[src/rtl/hex_pkg.sv]
// Shared types and constants for the buzz-in answer judge.
// State encoding, player/score widths and the default display window length.
package hex_pkg;

    localparam int PLAYER_W            = 2;
    localparam int NUM_PLAYERS         = 4;
    localparam int SCORE_W             = 8;
    localparam int DATA_W              = 8;
    localparam int DEFAULT_LOCK_CYCLES = 50_000_000;

    typedef enum logic [1:0] {
        IDLE  = 2'd0,
        ARMED = 2'd1,
        JUDGE = 2'd2,
        SHOW  = 2'd3
    } judge_state_t;

    function automatic logic [NUM_PLAYERS-1:0] player_onehot(input logic [PLAYER_W-1:0] idx);
        return NUM_PLAYERS'(1) << idx;
    endfunction

endpackage

[src/rtl/sync2.sv]
// Two-flop synchronizer for a bundle of asynchronous inputs.
// Each bit is synchronized independently; callers rely on the source holding the bundle stable.
module sync2 #(
    parameter int WIDTH = 1
) (
    input  logic             clk,
    input  logic             reset,
    input  logic [WIDTH-1:0] d,
    output logic [WIDTH-1:0] q
);

    logic [WIDTH-1:0] meta_q;
    logic [WIDTH-1:0] sync_q;

    always_ff @(posedge clk or posedge reset) begin
        if (reset) begin
            meta_q <= '0;
            sync_q <= '0;
        end else begin
            meta_q <= d;
            sync_q <= meta_q;
        end
    end

    assign q = sync_q;

endmodule

[src/rtl/player_answer_judge.sv]
// Judges one buzz-in round: latches the first buzzing player and switch value, scores it
// against the CPU target, and lights that player's LED for a fixed display window.
module player_answer_judge
    import hex_pkg::*;
#(
    parameter int LOCK_CYCLES = DEFAULT_LOCK_CYCLES
) (
    input  logic                          clk,
    input  logic                          reset,
    input  logic                          start,
    input  logic [DATA_W-1:0]             target,
    input  logic                          playerInputFlag,
    input  logic [PLAYER_W-1:0]           firstPlayerFlag,
    input  logic [DATA_W-1:0]             switchInput,
    output logic                          busy,
    output logic                          done,
    output logic                          correct,
    output logic [PLAYER_W-1:0]           winner,
    output logic [DATA_W-1:0]             answer,
    output logic [NUM_PLAYERS*SCORE_W-1:0] scores,
    output logic [NUM_PLAYERS-1:0]        p_led
);

    localparam int SYNC_W = 1 + PLAYER_W + DATA_W;
    localparam int CNT_W  = (LOCK_CYCLES > 1) ? $clog2(LOCK_CYCLES) : 1;
    localparam logic [CNT_W-1:0] CNT_LOAD = CNT_W'(LOCK_CYCLES - 1);

    logic [SYNC_W-1:0]   sync_in;
    logic [SYNC_W-1:0]   sync_out;
    logic                flag_s;
    logic [PLAYER_W-1:0] player_s;
    logic [DATA_W-1:0]   switch_s;
    logic                buzz_edge;

    judge_state_t         state_q,     state_d;
    logic [DATA_W-1:0]    tgt_q,       tgt_d;
    logic [CNT_W-1:0]     cnt_q,       cnt_d;
    logic [PLAYER_W-1:0]  winner_q,    winner_d;
    logic [DATA_W-1:0]    answer_q,    answer_d;
    logic                 correct_q,   correct_d;
    logic                 done_q,      done_d;
    logic                 busy_q,      busy_d;
    logic [NUM_PLAYERS-1:0] p_led_q,   p_led_d;
    logic                 flag_prev_q, flag_prev_d;
    logic [SCORE_W-1:0]   score_q [NUM_PLAYERS];
    logic [SCORE_W-1:0]   score_d [NUM_PLAYERS];

    assign sync_in = {playerInputFlag, firstPlayerFlag, switchInput};

    sync2 #(
        .WIDTH(SYNC_W)
    ) u_sync (
        .clk  (clk),
        .reset(reset),
        .d    (sync_in),
        .q    (sync_out)
    );

    // Switches come from the same stage as the flag, so the capture matches the edge.
    assign flag_s    = sync_out[SYNC_W-1];
    assign player_s  = sync_out[DATA_W +: PLAYER_W];
    assign switch_s  = sync_out[DATA_W-1:0];
    assign buzz_edge = flag_s & ~flag_prev_q;

    always_comb begin
        state_d     = state_q;
        tgt_d       = tgt_q;
        cnt_d       = cnt_q;
        winner_d    = winner_q;
        answer_d    = answer_q;
        correct_d   = correct_q;
        flag_prev_d = flag_s;
        score_d     = score_q;

        case (state_q)
            IDLE: begin
                if (start) begin
                    state_d = ARMED;
                    tgt_d   = target;
                end
            end
            ARMED: begin
                if (buzz_edge) begin
                    state_d  = JUDGE;
                    winner_d = player_s;
                    answer_d = switch_s;
                end
            end
            JUDGE: begin
                correct_d = (answer_q == tgt_q);
                if ((answer_q == tgt_q) && (score_q[winner_q] != '1)) begin
                    score_d[winner_q] = score_q[winner_q] + SCORE_W'(1);
                end
                cnt_d   = CNT_LOAD;
                state_d = SHOW;
            end
            SHOW: begin
                if (cnt_q == '0) begin
                    state_d = IDLE;
                end else begin
                    cnt_d = cnt_q - CNT_W'(1);
                end
            end
            default: state_d = IDLE;
        endcase

        // Outputs are registered, so they are derived from the state being entered.
        busy_d  = (state_d != IDLE);
        done_d  = (state_d == SHOW) && (cnt_d == '0);
        p_led_d = (state_d == SHOW) ? player_onehot(winner_d) : '0;
    end

    always_ff @(posedge clk or posedge reset) begin
        if (reset) begin
            state_q     <= IDLE;
            tgt_q       <= '0;
            cnt_q       <= '0;
            winner_q    <= '0;
            answer_q    <= '0;
            correct_q   <= 1'b0;
            done_q      <= 1'b0;
            busy_q      <= 1'b0;
            p_led_q     <= '0;
            flag_prev_q <= 1'b0;
            for (int i = 0; i < NUM_PLAYERS; i++) begin
                score_q[i] <= '0;
            end
        end else begin
            state_q     <= state_d;
            tgt_q       <= tgt_d;
            cnt_q       <= cnt_d;
            winner_q    <= winner_d;
            answer_q    <= answer_d;
            correct_q   <= correct_d;
            done_q      <= done_d;
            busy_q      <= busy_d;
            p_led_q     <= p_led_d;
            flag_prev_q <= flag_prev_d;
            for (int i = 0; i < NUM_PLAYERS; i++) begin
                score_q[i] <= score_d[i];
            end
        end
    end

    for (genvar g = 0; g < NUM_PLAYERS; g++) begin : g_scores
        assign scores[g*SCORE_W +: SCORE_W] = score_q[g];
    end

    assign busy    = busy_q;
    assign done    = done_q;
    assign correct = correct_q;
    assign winner  = winner_q;
    assign answer  = answer_q;
    assign p_led   = p_led_q;

endmodule
[config.mk]
export PLATFORM = ihp-sg13g2
export DESIGN_NAME = player_answer_judge
export DESIGN_NICKNAME = d
export VERILOG_FILES = /design/src/rtl/hex_pkg.sv /design/src/rtl/sync2.sv /design/src/rtl/player_answer_judge.sv
export SDC_FILE = /design/constraint.sdc
export NUM_CORES = 1
export LEC_CHECK = 0
export BUFFER_PORTS_ARGS = -buffer_cell sg13g2_buf_2
export CORE_ASPECT_RATIO = 2
export CORE_MARGIN = 17
export CORE_UTILIZATION = 23
export CTS_BUF_LIST = sg13g2_buf_16
export CTS_CLUSTER_DIAMETER = 50
export DETAILED_ROUTE_END_ITERATION = 6
export GPL_TIMING_DRIVEN = 0
export PLACE_DENSITY = 0.51
export SYNTH_ARGS = -nofsm -noshare
export SYNTH_HDL_FRONTEND = slang
export SYNTH_SLANG_ARGS = --single-unit
[constraint.sdc]
create_clock -name clk -period 3 [get_ports clk]
set_clock_uncertainty 0.2 [all_clocks]
set_input_delay 0.75 -clock clk [delete_from_list [all_inputs] [get_ports clk]]
set_output_delay 0.75 -clock clk [all_outputs]
set_load 0.02 [all_outputs]
[ihp-sg13g2_excerpts/config.mk]
# Excerpt of ihp-sg13g2/config.mk
# A value set with ?= is a default, which the design's own settings replace.
export DONT_USE_CELLS += \
sg13g2_lgcp_1 \
sg13g2_sighold \
sg13g2_slgcp_1 \
sg13g2_dfrbp_2
export IO_PLACER_V ?= Metal2
export IO_PLACER_H ?= Metal3
export MIN_ROUTING_LAYER    ?= Metal2
export MAX_ROUTING_LAYER    ?= Metal5
[ihp-sg13g2_excerpts/tech.lef]
# Excerpt of ihp-sg13g2/lef/sg13g2_tech.lef
LAYER Metal2
  TYPE ROUTING ;
  DIRECTION VERTICAL ;
  PITCH 0.48 ;
  WIDTH 0.20 ;
END Metal2
LAYER Metal3
  TYPE ROUTING ;
  DIRECTION HORIZONTAL ;
  PITCH 0.42 ;
  WIDTH 0.20 ;
END Metal3
LAYER Metal4
  TYPE ROUTING ;
  DIRECTION VERTICAL ;
  PITCH 0.48 ;
  WIDTH 0.20 ;
END Metal4
LAYER Metal5
  TYPE ROUTING ;
  DIRECTION HORIZONTAL ;
  PITCH 0.42 ;
  WIDTH 0.20 ;
END Metal5
# Excerpt of ihp-sg13g2/lef/sg13g2_stdcell.lef
SITE CoreSite
  CLASS CORE ;
  SIZE 0.48 BY 3.78 ;
END CoreSite
[ihp-sg13g2_excerpts/setRC.tcl]
# Excerpt of ihp-sg13g2/setRC.tcl
# Resistance in kohm and capacitance in pF, per um of wire. Final timing uses extracted values instead.
set_layer_rc -layer Metal2 -resistance 2.53519E-03 -capacitance 1.69121E-04
set_layer_rc -layer Metal3 -resistance 1.54329E-03 -capacitance 1.82832E-04
set_layer_rc -layer Metal4 -resistance 6.31424E-04 -capacitance 1.66454E-04
set_layer_rc -layer Metal5 -resistance 6.84051E-04 -capacitance 8.57431E-05
set_wire_rc -signal -resistance 2.07259E-03 -capacitance 1.73072E-04
set_wire_rc -clock -resistance 2.48603E-03 -capacitance 1.44812E-04
[ihp-sg13g2_excerpts/cells.lib]
/* Parts of the Liberty data used for synthesis and timing (excerpt, values as in the source).
   Cells: for some kinds of gate, the type with the most instances after synthesis. Some cells of
   the worst setup path after layout are included. Delay tables are given for some arcs of that
   path. Further tables are examples, with their first few index points only. Other cells,
   attributes and tables are omitted. */
/* ihp-sg13g2/lib/sg13g2_stdcell_typ_1p20V_25C.lib */
library (sg13g2_stdcell_typ_1p20V_25C) {
  delay_model : table_lookup;
  capacitive_load_unit (1,pf);
  leakage_power_unit : "1pW";
  time_unit : "1ns";
  voltage_unit : "1V";
  nom_temperature : 25;
  nom_voltage : 1.2;
  operating_conditions (sg13g2_stdcell_typ_1p20V_25C) {
    process : 1;
    temperature : 25;
    voltage : 1.2;
  }
  power_lut_template (POWER_7x7ds1) {
    variable_1 : input_transition_time;
    variable_2 : total_output_net_capacitance;
  }
  lu_table_template (TIMING_DELAY_7x7ds1) {
    variable_1 : input_net_transition;
    variable_2 : total_output_net_capacitance;
  }
  power_lut_template (passive_POWER_7x1ds1) {
    variable_1 : input_transition_time;
  }
  cell (sg13g2_buf_1) {
    area : 7.2576;
    pin (X) {
      direction : "output";
      function : "A";
      timing () {
        related_pin : "A";
        timing_sense : positive_unate;
        timing_type : combinational;
        cell_fall (TIMING_DELAY_7x7ds1) {
          index_1 ("0.0186, 0.0966, 0.174, 0.3294, 0.6408, 1.263, 2.5074");
          index_2 ("0.001, 0.0234, 0.039, 0.0648, 0.108, 0.18, 0.3");
          values ( \
            "0.0526983, 0.107891, 0.142774, 0.200168, 0.296146, 0.455843, 0.722237", \
            "0.0854813, 0.142136, 0.177085, 0.234525, 0.330515, 0.491617, 0.756459", \
            "0.105421, 0.163464, 0.198522, 0.256115, 0.352066, 0.511884, 0.778005", \
            "0.132725, 0.194589, 0.229552, 0.287209, 0.383192, 0.54323, 0.809102", \
            "0.16867, 0.237272, 0.27227, 0.32979, 0.425438, 0.585066, 0.851331", \
            "0.212305, 0.292907, 0.329177, 0.387075, 0.482603, 0.641712, 0.908017", \
            "0.262584, 0.362418, 0.402889, 0.463657, 0.559591, 0.719389, 0.985341" \
          );
        }
      }
    }
    pin (A) {
      direction : "input";
      capacitance : 0.00226339;
    }
  }
  cell (sg13g2_dfrbpq_1) {
    area : 48.9888;
    cell_leakage_power : 510.516;
    pin (Q) {
      direction : "output";
      function : "IQ";
      timing () {
        related_pin : "CLK";
        timing_sense : non_unate;
        timing_type : rising_edge;
        cell_fall (TIMING_DELAY_7x7ds1) {
          index_1 ("0.0186, 0.0966, 0.174, 0.3294, 0.6408, 1.263, 2.5074");
          index_2 ("0.001, 0.0234, 0.039, 0.0648, 0.108, 0.18, 0.3");
          values ( \
            "0.154285, 0.209118, 0.243731, 0.300859, 0.396453, 0.555453, 0.820278", \
            "0.191894, 0.246853, 0.281603, 0.338701, 0.434144, 0.593605, 0.857955", \
            "0.217177, 0.272107, 0.306819, 0.363899, 0.459339, 0.618299, 0.883161", \
            "0.253708, 0.308658, 0.343414, 0.400468, 0.495945, 0.654813, 0.919667", \
            "0.304544, 0.359502, 0.394272, 0.451322, 0.546755, 0.705678, 0.97054", \
            "0.373717, 0.428682, 0.463415, 0.520528, 0.615938, 0.774976, 1.03977", \
            "0.460282, 0.51517, 0.549932, 0.607023, 0.702482, 0.861511, 1.12629" \
          );
        }
      }
    }
    pin (CLK) {
      direction : "input";
      capacitance : 0.00276968;
      internal_power () {
        rise_power (passive_POWER_7x1ds1) {
          index_1 ("0.0186, 0.0966, 0.174");
          values ( \
            "0.0110468, 0.0106605, 0.0106869" \
          );
        }
      }
    }
    pin (D) {
      direction : "input";
      capacitance : 0.00141962;
    }
    pin (RESET_B) {
      direction : "input";
      capacitance : 0.00508666;
    }
    ff (IQ,IQN) {
      clear : "RESET_B'";
      clocked_on : "CLK";
      next_state : "D";
    }
  }
  cell (sg13g2_mux2_1) {
    area : 18.144;
    cell_leakage_power : 246.339;
    pin (X) {
      direction : "output";
      function : "(!S*A0)+(S*A1)";
      internal_power () {
        related_pin : "S";
        rise_power (POWER_7x7ds1) {
          index_1 ("0.0186, 0.0966");
          index_2 ("0.001, 0.0234");
          values ( \
            "0.00907677, 0.00945737", \
            "0.00898543, 0.00934673" \
          );
        }
      }
    }
    pin (A0) {
      direction : "input";
      capacitance : 0.00278055;
    }
    pin (A1) {
      direction : "input";
      capacitance : 0.00288461;
    }
    pin (S) {
      direction : "input";
      capacitance : 0.00505031;
    }
  }
  cell (sg13g2_nand2_1) {
    area : 7.2576;
    cell_leakage_power : 81.2456;
    pin (Y) {
      direction : "output";
      function : "!(A*B)";
    }
    pin (A) {
      direction : "input";
      capacitance : 0.00288593;
    }
    pin (B) {
      direction : "input";
      capacitance : 0.00297812;
    }
  }
  cell (sg13g2_nand4_1) {
    area : 10.8864;
    pin (Y) {
      direction : "output";
      function : "!(A*B*C*D)";
      timing () {
        related_pin : "A";
        timing_sense : negative_unate;
        timing_type : combinational;
        cell_fall (TIMING_DELAY_7x7ds1) {
          index_1 ("0.0186, 0.0966, 0.174, 0.3294, 0.6408, 1.263, 2.5074");
          index_2 ("0.001, 0.0234, 0.039, 0.0648, 0.108, 0.18, 0.3");
          values ( \
            "0.0571422, 0.23621, 0.358715, 0.560983, 0.899797, 1.46363, 2.40448", \
            "0.0832838, 0.269501, 0.392465, 0.595222, 0.934148, 1.49842, 2.43911", \
            "0.101703, 0.302745, 0.426483, 0.629321, 0.968394, 1.53301, 2.47339", \
            "0.128065, 0.362824, 0.492718, 0.69756, 1.03638, 1.60097, 2.54196", \
            "0.166688, 0.458366, 0.607765, 0.829731, 1.17673, 1.74079, 2.68016", \
            "0.222943, 0.598115, 0.783269, 1.04512, 1.43144, 2.02012, 2.9652", \
            "0.306275, 0.798252, 1.03454, 1.36326, 1.83016, 2.50546, 3.51282" \
          );
        }
      }
    }
    pin (A) {
      direction : "input";
      capacitance : 0.00287103;
    }
    pin (B) {
      direction : "input";
      capacitance : 0.00301034;
    }
    pin (C) {
      direction : "input";
      capacitance : 0.00302907;
    }
    pin (D) {
      direction : "input";
      capacitance : 0.00299934;
    }
  }
  cell (sg13g2_nor2_1) {
    area : 7.2576;
    cell_leakage_power : 82.9235;
    pin (Y) {
      direction : "output";
      function : "!(A+B)";
    }
    pin (A) {
      direction : "input";
      capacitance : 0.00304068;
    }
    pin (B) {
      direction : "input";
      capacitance : 0.00291906;
    }
  }
}
# Word-level counts from Yosys, hierarchy flattened
# Index checks and enable logic that the tools add are counted.
totals:
  regBits: 108
  in_bits: 22
  output_inout_bits: 49
  elab_cells: 55
classes:
  n_addsub: 2
  magnitude_cmp: 2
  eq_ne: 6
  shift: 1
  muxes: 15
  n_bitwise: 3
  reduce_logical: 10
op_table:
  columns: ["op", "count"]
  rows:
  - ["zero test 26 bit", 2]
  - ["case mux 26 bit (2 select lines)", 1]
  - ["bitwise mux 32 bit", 1]
  - ["two-way mux 26 bit", 1]
  - ["subtractor 26 x 1 -> 26 bit, second input constant", 1]
  - ["two-way mux 8 bit", 3]
  - ["binary-select mux 8 bit (select 2 bit)", 1]
  - ["demux 8 bit (select 2 bit)", 1]
  - ["two-way mux 2 bit", 5]
  - ["adder 8 x 1 -> 8 bit, second input constant", 1]
  - ["equality test 8 bit", 1]
  - ["inequality test 8 bit, second input constant", 1]
  - ["case mux 2 bit (4 select lines)", 1]
  - ["equality test 2 bit, second input constant", 3]
  - ["AND reduction 2 bit", 3]
  - ["two-way mux 4 bit", 1]
  - ["left shift 1 x 2 -> 4 bit, first input constant", 1]
  - [">= comparator 3 bit, second input constant", 1]
  - ["logical AND 1 bit", 3]
  - ["< comparator 3 x 1 -> 1 bit, second input constant", 1]
  - ["NOT 2 -> 3 bit", 1]
  - ["equality test 2 x 1 -> 1 bit, second input constant", 1]
  - ["zero test 2 bit", 1]
  - ["nonzero test 2 bit", 1]
  - ["2 further kinds", 2]

# Logic depth before layout (Yosys ltp)
depth:
  word_depth: 7
  ltp_mapped: 10
  mapped_depth_nobuf: 7

# Cells and area by module
# From an unflattened synthesis, not the netlist that was laid out.
unflattened:
  hier_cells: 431
  hier_area_um2: 9158.9
modules_own_cells:
  columns: ["module", "n_inst", "cells_per_inst", "area_per_inst_um2", "seq_area_each_um2"]
  rows:
  - ["player_answer_judge", 1, 408, 8073.9, 4213.0]
  - ["sync2", 1, 23, 1085.0, 1077.8]

# Worst setup path before layout
# Ideal clock, no wire load.
synth_path:
  path_type: "reg2reg"
  start: "register winner_q[1], in the netlist winner[1]"
  end: "register score_q (netlist bit scores[0])"
  setup_time_ps: 122
  arrival_ps: 1404
  required_time_ps: 2678
  slack_ps: 1274
  path_stages_with_launch: 10
  path_buffers: 3
  synth_period_minus_slack_ps: 1726
  cell_sequence: "dfrbpq_1 > buf_4 > buf_2 > mux4_1 > inv_1 > nor3_1 > and2_1 > nor4_1 > buf_4 > mux2_1"
synth_between:
  elab_chain_len: 7
  elab_cells_between_ends: 14
  cone_classes: "add/sub: 1; order compare: 2; eq/ne: 1; mux: 6; bitwise: 1; reduce/logical: 3"
synth_rtl:
  columns: ["element", "line", "source"]
  rows:
  - ["start: declaration", "player_answer_judge.sv:38", "logic [PLAYER_W-1:0] winner_q, winner_d;"]
  - ["start signal: assignment", "player_answer_judge.sv:132", "winner_q <= winner_d;"]
  - ["NOT 2 -> 3 bit (not written as such) (*)", "player_answer_judge.sv:91, player_answer_judge.sv:92", null]
  - ["parallel branches: the longest is 6 deep, another holds adder 8 x 1 -> 8 bit", null, null]
  - ["end signal: indexed assignment", "player_answer_judge.sv:140", "score_q[i] <= score_d[i];"]
  - ["end: declaration", "player_answer_judge.sv:45", "logic [SCORE_W-1:0] score_q [NUM_PLAYERS];"]
# Mark *: on every way between the ends. The select of a mux whose other input is x is not followed.
# A chain may end at the register's enable or synchronous reset.

# Worst setup path in the final report
layout_path:
  start: "register cnt_q[1]"
  end: "register done_q, in the netlist done"
layout_between:
  elab_chain_len: 5
  elab_cells_between_ends: 9
  cone_classes: "add/sub: 1; eq/ne: 1; mux: 4; reduce/logical: 3"
layout_rtl:
  columns: ["element", "line", "source"]
  rows:
  - ["start: declaration", "player_answer_judge.sv:37", "logic [CNT_W-1:0] cnt_q, cnt_d;"]
  - ["start signal: assignment", "player_answer_judge.sv:131", "cnt_q <= cnt_d;"]
  - ["subtractor 26 x 1 -> 26 bit / zero test 26 bit (equally long branches)", "player_answer_judge.sv:101, player_answer_judge.sv:98", null]
  - ["two-way mux 26 bit / two-way mux 2 bit (equally long branches)", "player_answer_judge.sv:98", "if (cnt_q == '0) begin"]
  - ["case mux 26 bit (2 select lines) / case mux 2 bit (4 select lines) (equally long branches)", "player_answer_judge.sv:75", "case (state_q)"]
  - ["zero test 26 bit / equality test 2 bit (equally long branches)", "player_answer_judge.sv:109", "done_d = (state_d == SHOW) && (cnt_d == '0);"]
  - ["logical AND 1 bit (*)", "player_answer_judge.sv:109", null]
  - ["named net done_d", "player_answer_judge.sv:41", "logic done_q, done_d;"]
  - ["end signal: assignment", "player_answer_judge.sv:135", "done_q <= done_d;"]
  - ["end: declaration", "player_answer_judge.sv:41", null]
# The timed path passes the listed nets; every way through them passes the cells marked *.

# Use of the excerpt's cells after synthesis
synth_cell_usage:
  columns: ["lib_cell", "count", "area_um2"]
  rows:
  - ["dfrbpq_1", 108, 5290.8]
  - ["mux2_1", 48, 870.9]
  - ["nor2_1", 26, 188.7]
  - ["nand2_1", 25, 181.4]
  - ["nand4_1", 10, 108.9]
  - ["buf_1", 10, 72.6]
  - ["types not in the excerpt (27)", 214, 2527.2]
  - ["total", 441, 9240.5]

# Cell delays on the worst setup path of the routed design
# With extracted wires. A load is pins plus wire; the timer also models wire resistance, so a delay can differ from the table's value at that load.
layout_launch:
  path_type: "reg2reg"
  launch_clock_arrival_ns: 0.2157
layout_arcs:
  columns: ["lib_cell", "arc", "edge_in_out", "input_wire_delay_ns", "in_slew_ns", "fanout", "output_load_pF", "cell_delay_ns", "t_out_ns"]
  rows:
  - ["dfrbpq_1", "CLK to Q", "rise to fall", 0.0000, 0.0264, 1, 0.0040, 0.1654, 0.3811]
  - ["buf_4", "A to X", "fall to fall", 0.0000, 0.0224, 3, 0.0150, 0.0740, 0.4551]
  - ["buf_1", "A to X", "fall to fall", 0.0001, 0.0261, 8, 0.0340, 0.1346, 0.5898]
  - ["nor4_2", "D to Y", "fall to rise", 0.0003, 0.1105, 5, 0.0317, 0.2774, 0.8675]
  - ["nand4_1", "B to Y", "rise to fall", 0.0011, 0.3156, 1, 0.0062, 0.1910, 1.0596]
  - ["buf_4", "A to X", "fall to fall", 0.0001, 0.1444, 7, 0.0517, 0.1510, 1.2106]
  - ["or3_1", "B to X", "fall to fall", 0.0009, 0.0561, 1, 0.0050, 0.1549, 1.3664]
  - ["a221oi_1", "B1 to Y", "fall to rise", 0.0001, 0.0420, 2, 0.0173, 0.2498, 1.6162]
  - ["nand4_1", "A to Y", "rise to fall", 0.0003, 0.2718, 1, 0.0035, 0.1430, 1.7596]
  - ["nor4_1", "D to Y", "fall to rise", 0.0000, 0.1137, 1, 0.0124, 0.2384, 1.9980]
  - ["and4_1", "D to X", "rise to rise", 0.0003, 0.2617, 1, 0.0100, 0.2402, 2.2385]
layout_capture:
  arrival_ns: 2.2387
  required_time_ns: 2.8909
  slack_ns: 0.6522

==> flow_summary.json <==
{
  "critPathLaunch": "cnt_q[1]",
  "failed_checks": "fanout limit",
  "wl_metal4_mm": 1.37,
  "hpwl_mm": 15.5,
  "p_per_area_nw_per_um2": 406,
  "synthMuxAreaShare_pct": 12.7,
  "syn_avg_cell_area_sq_um": 21.0,
  "ioPinCount": 71,
  "rsz0062_at_grt": "false",
  "route.metal3.wl_mm": 7.60,
  "ys_seq_elements": 108,
  "synthMostInstantiatedCell": "dfrbpq_1",
  "synthCells": 441,
  "crit_buf_inv": 3,
  "drv_cap": 0,
  "fillCellCount": 2614,
  "h-tree-depth": 4,
  "grt_usage_pct": 4.85,
  "die_y_um": 317,
  "switching_share_pct": 22.2,
  "finalMaxSlewViolations": 0,
  "root_buffer": "buf_16",
  "hold_viol": 0,
  "dieArea_sq_um": 55800,
  "combPwrFrac_pct": 19.8,
  "clkSinkCount": 108,
  "synthTopCellsByCount": "dfrbpq_1 (108), mux2_1 (48), nor2_1 (26), nand2_1 (25), inv_1 (23)",
  "postLayoutSetupSlackWorst_ns": 0.652,
  "cts_tree": "done",
  "yosysTopAreaCell": "dfrbpq_1",
  "n_tap_cell": 0,
  "top_layer": "Metal4",
  "p_switching_uw": 996,
  "seq_power_share_pct": 52.2,
  "firstDrtPassIters": 4,
  "core_region_area_sq_um": 39500,
  "synth_top_area_share_pct": 57.3,
  "tns_ns": 0,
  "yosysSeqAreaShare_pct": 57.3,
  "initial_utilization_pct": 23.4,
  "synth-xor-area-share_pct": 2.36,
  "wl_per_cell_um": 34.9,
  "drive_gt1_share_pct": 20.5,
  "hp-class": "flip-flop to flip-flop",
  "netlist-cell-type-count": 33,
  "startpoint_type": "flip-flop",
  "area_delta_synth_final_pct": 19.6,
  "pre_cts_ws_ns": 0.657,
  "clockPowerShare_pct": 27.9,
  "p_leak_uw": 1.84,
  "antenna_found_initial": 0,
  "remaining_drc_errors": 0,
  "overflow": 0,
  "portBuffers": 70,
  "gp_congestion": 0.496,
  "status": "finished, violations left",
  "rows": 74,
  "grt_pass1_wl_mm": 29.5,
  "crit_chain": "buf_4 > buf_1 > nor4_2 > nand4_1 > buf_4 > or3_1 > a221oi_1 > nand4_1 > nor4_1 > and4_1",
  "worstHoldStart": "u_sync.meta_q[0]",
  "relSlewSlack_pct": 81.2,
  "fmax_mhz": 426,
  "vias_per_cell": 6.66,
  "intPower_uw": 3490,
  "metal2_length_mm": 11.0,
  "setup_violations": 0,
  "ys_warn_count": 1,
  "grt_start_max_net_pins": 17,
  "first_global_vias": 3844,
  "cp_max_fo": 8,
  "critPathCaptureType": "flip-flop",
  "worstPathRequired_ns": 2.89,
  "wl_mm": 20.0,
  "ys.flop_type": "dfrbpq_1",
  "slowest_stage": "nor4_2",
  "synth-simple-area-share_pct": 15.7,
  "drv_fanout": 1,
  "syn-cell-area_sq_um": 9240,
  "post-route-util_pct": 28.0,
  "num_vias": 3808,
  "ir_drop_mv": 9.68,
  "synth_comb_area_leader": "simple AND/OR/NAND/NOR gates",
  "fin_hold_ws_ns": 0.00280,
  "layout.nets": 592,
  "cts.clk_slew.worst_paths_ns": 0.03,
  "numCtsBuffers": 17,
  "die_w_um": 176,
  "finalWorstPathRequiredPeriod_ns": 2.35,
  "cts_resized": 0,
  "synth_compound_area_share_pct": 6.48,
  "syn_nets": 463,
  "cp_slowest_stage_delay_ns": 0.28,
  "synth.area.top_cells": "dfrbpq_1 (57%), mux2_1 (9.4%), mux4_1 (3.3%)",
  "insertion_delay_ns": 0.22,
  "drtAntennaViolNets": 0,
  "r2r-start": "cnt_q[1]",
  "critical_path.top_delay_family": "simple AND/OR/NAND/NOR gates",
  "cp.arrival_ns": 2.24,
  "period_share_pct": 78.3,
  "n_antenna_cell": 0,
  "drt_iter0_drc": 197,
  "clockBufferDepth": 2,
  "path_class": "flip-flop to flip-flop",
  "worst-slew-pin-transition_ns": 0.472
}
## state kept, by name (all words and copies together) (netlist names), 2 cells and up
name and count:
tgt_q 8, winner 2, p_led 4, state_q 2, answer 8, cnt_q 26, u_sync.meta_q 11, scores 32
u_sync.q 11
## path summary, 6_finish.rpt
| kind | slack [ns] | cells past startpoint | end |
|---|---|---|---|
| worst max-delay path | 0.65 | 10 | done |
| worst min-delay path | 0.003 | 0 | u_sync.q[0] |
| worst max register to register | 0.65 | 10 | done |
| worst min register to register | 0.003 | 0 | u_sync.q[0] |
| max in group asynchronous | 0.93 | 7 | u_sync.q[0] |
| min in group asynchronous | 0.85 | 4 | cnt_q[8] |
## per-layer routing
layer,GRT usage (%),vias to the layer above
Metal5,0,-
Metal2,13.5,1761
Metal1,-,1919
Metal3,6.24,128
Metal4,0.515,0
## metrics by stage
step           cell area, sq um  power [uW]  cells
3_3_place_gp               9880        3210    511
2_1_floorplan              9240        2960    441
6_report                  11100        4490    572
4_1_cts                   11100        4540    572
3_5_place_dp              10100        3260    541
5_1_grt                   11100        4680    572
## power by group through the flow
stage	logic [uW]	clock network, uW	registers [uW]
6_report	891	1250	2350
2_1_floorplan	559	0	2400
4_1_cts	906	1290	2350
3_3_place_gp	851	0	2360
3_5_place_dp	893	0	2370
5_1_grt	972	1340	2370
## layout by cell type, fill, tap and decap left out, drive strengths merged
cell / netlist / routed
buf: 30 / 147
dfrbpq: 108 / 108
mux2: 48 / 48
inv: 23 / 27
nor2: 26 / 26
nand2: 26 / 26
nor3: 22 / 22
o21ai: 21 / 21
a21oi: 20 / 20
nor4: 15 / 15
xor2: 11 / 11
nand4: 10 / 10
nand3: 10 / 10
nand2b: 10 / 10
dlygate4sd3: 0 / 10
nor2b: 9 / 9
mux4: 8 / 8
a22oi: 7 / 7
a221oi: 6 / 6
and2: 5 / 5
a21o: 5 / 5
xnor2: 4 / 4
or4: 4 / 4
and3: 3 / 3
and4: 3 / 3
or3: 3 / 3
or2: 3 / 3
nand3b: 1 / 1
## area by class of cell
type	count	area, sq um	share of cell area (%)
plain buffers	30	381	3.45
clock buffers	17	771	6.98
clock inverters	4	21.8	0.197
inverters	23	127	1.15
multi-input cells	280	3440	31.2
flip-flops and latches	108	5290	47.9
repair buffers	110	1020	9.19
## cell families (layout without fill, tap and decap cells)
logic type | after synthesis | count (layout)
multiplexers | 56 | 56
AND/OR/NAND/NOR | 150 | 150
AO/OA/AOI/OAI | 59 | 59
buffers and inverters | 53 | 184
flip-flops | 108 | 108
XOR/XNOR | 15 | 15
## repair_timing
action	in CTS	in global routing
hold buffers	10	0
setup buffers	0	0
endpoints found under the hold margin	10	0
No activity file was read; power rests on OpenSTA's default activity.
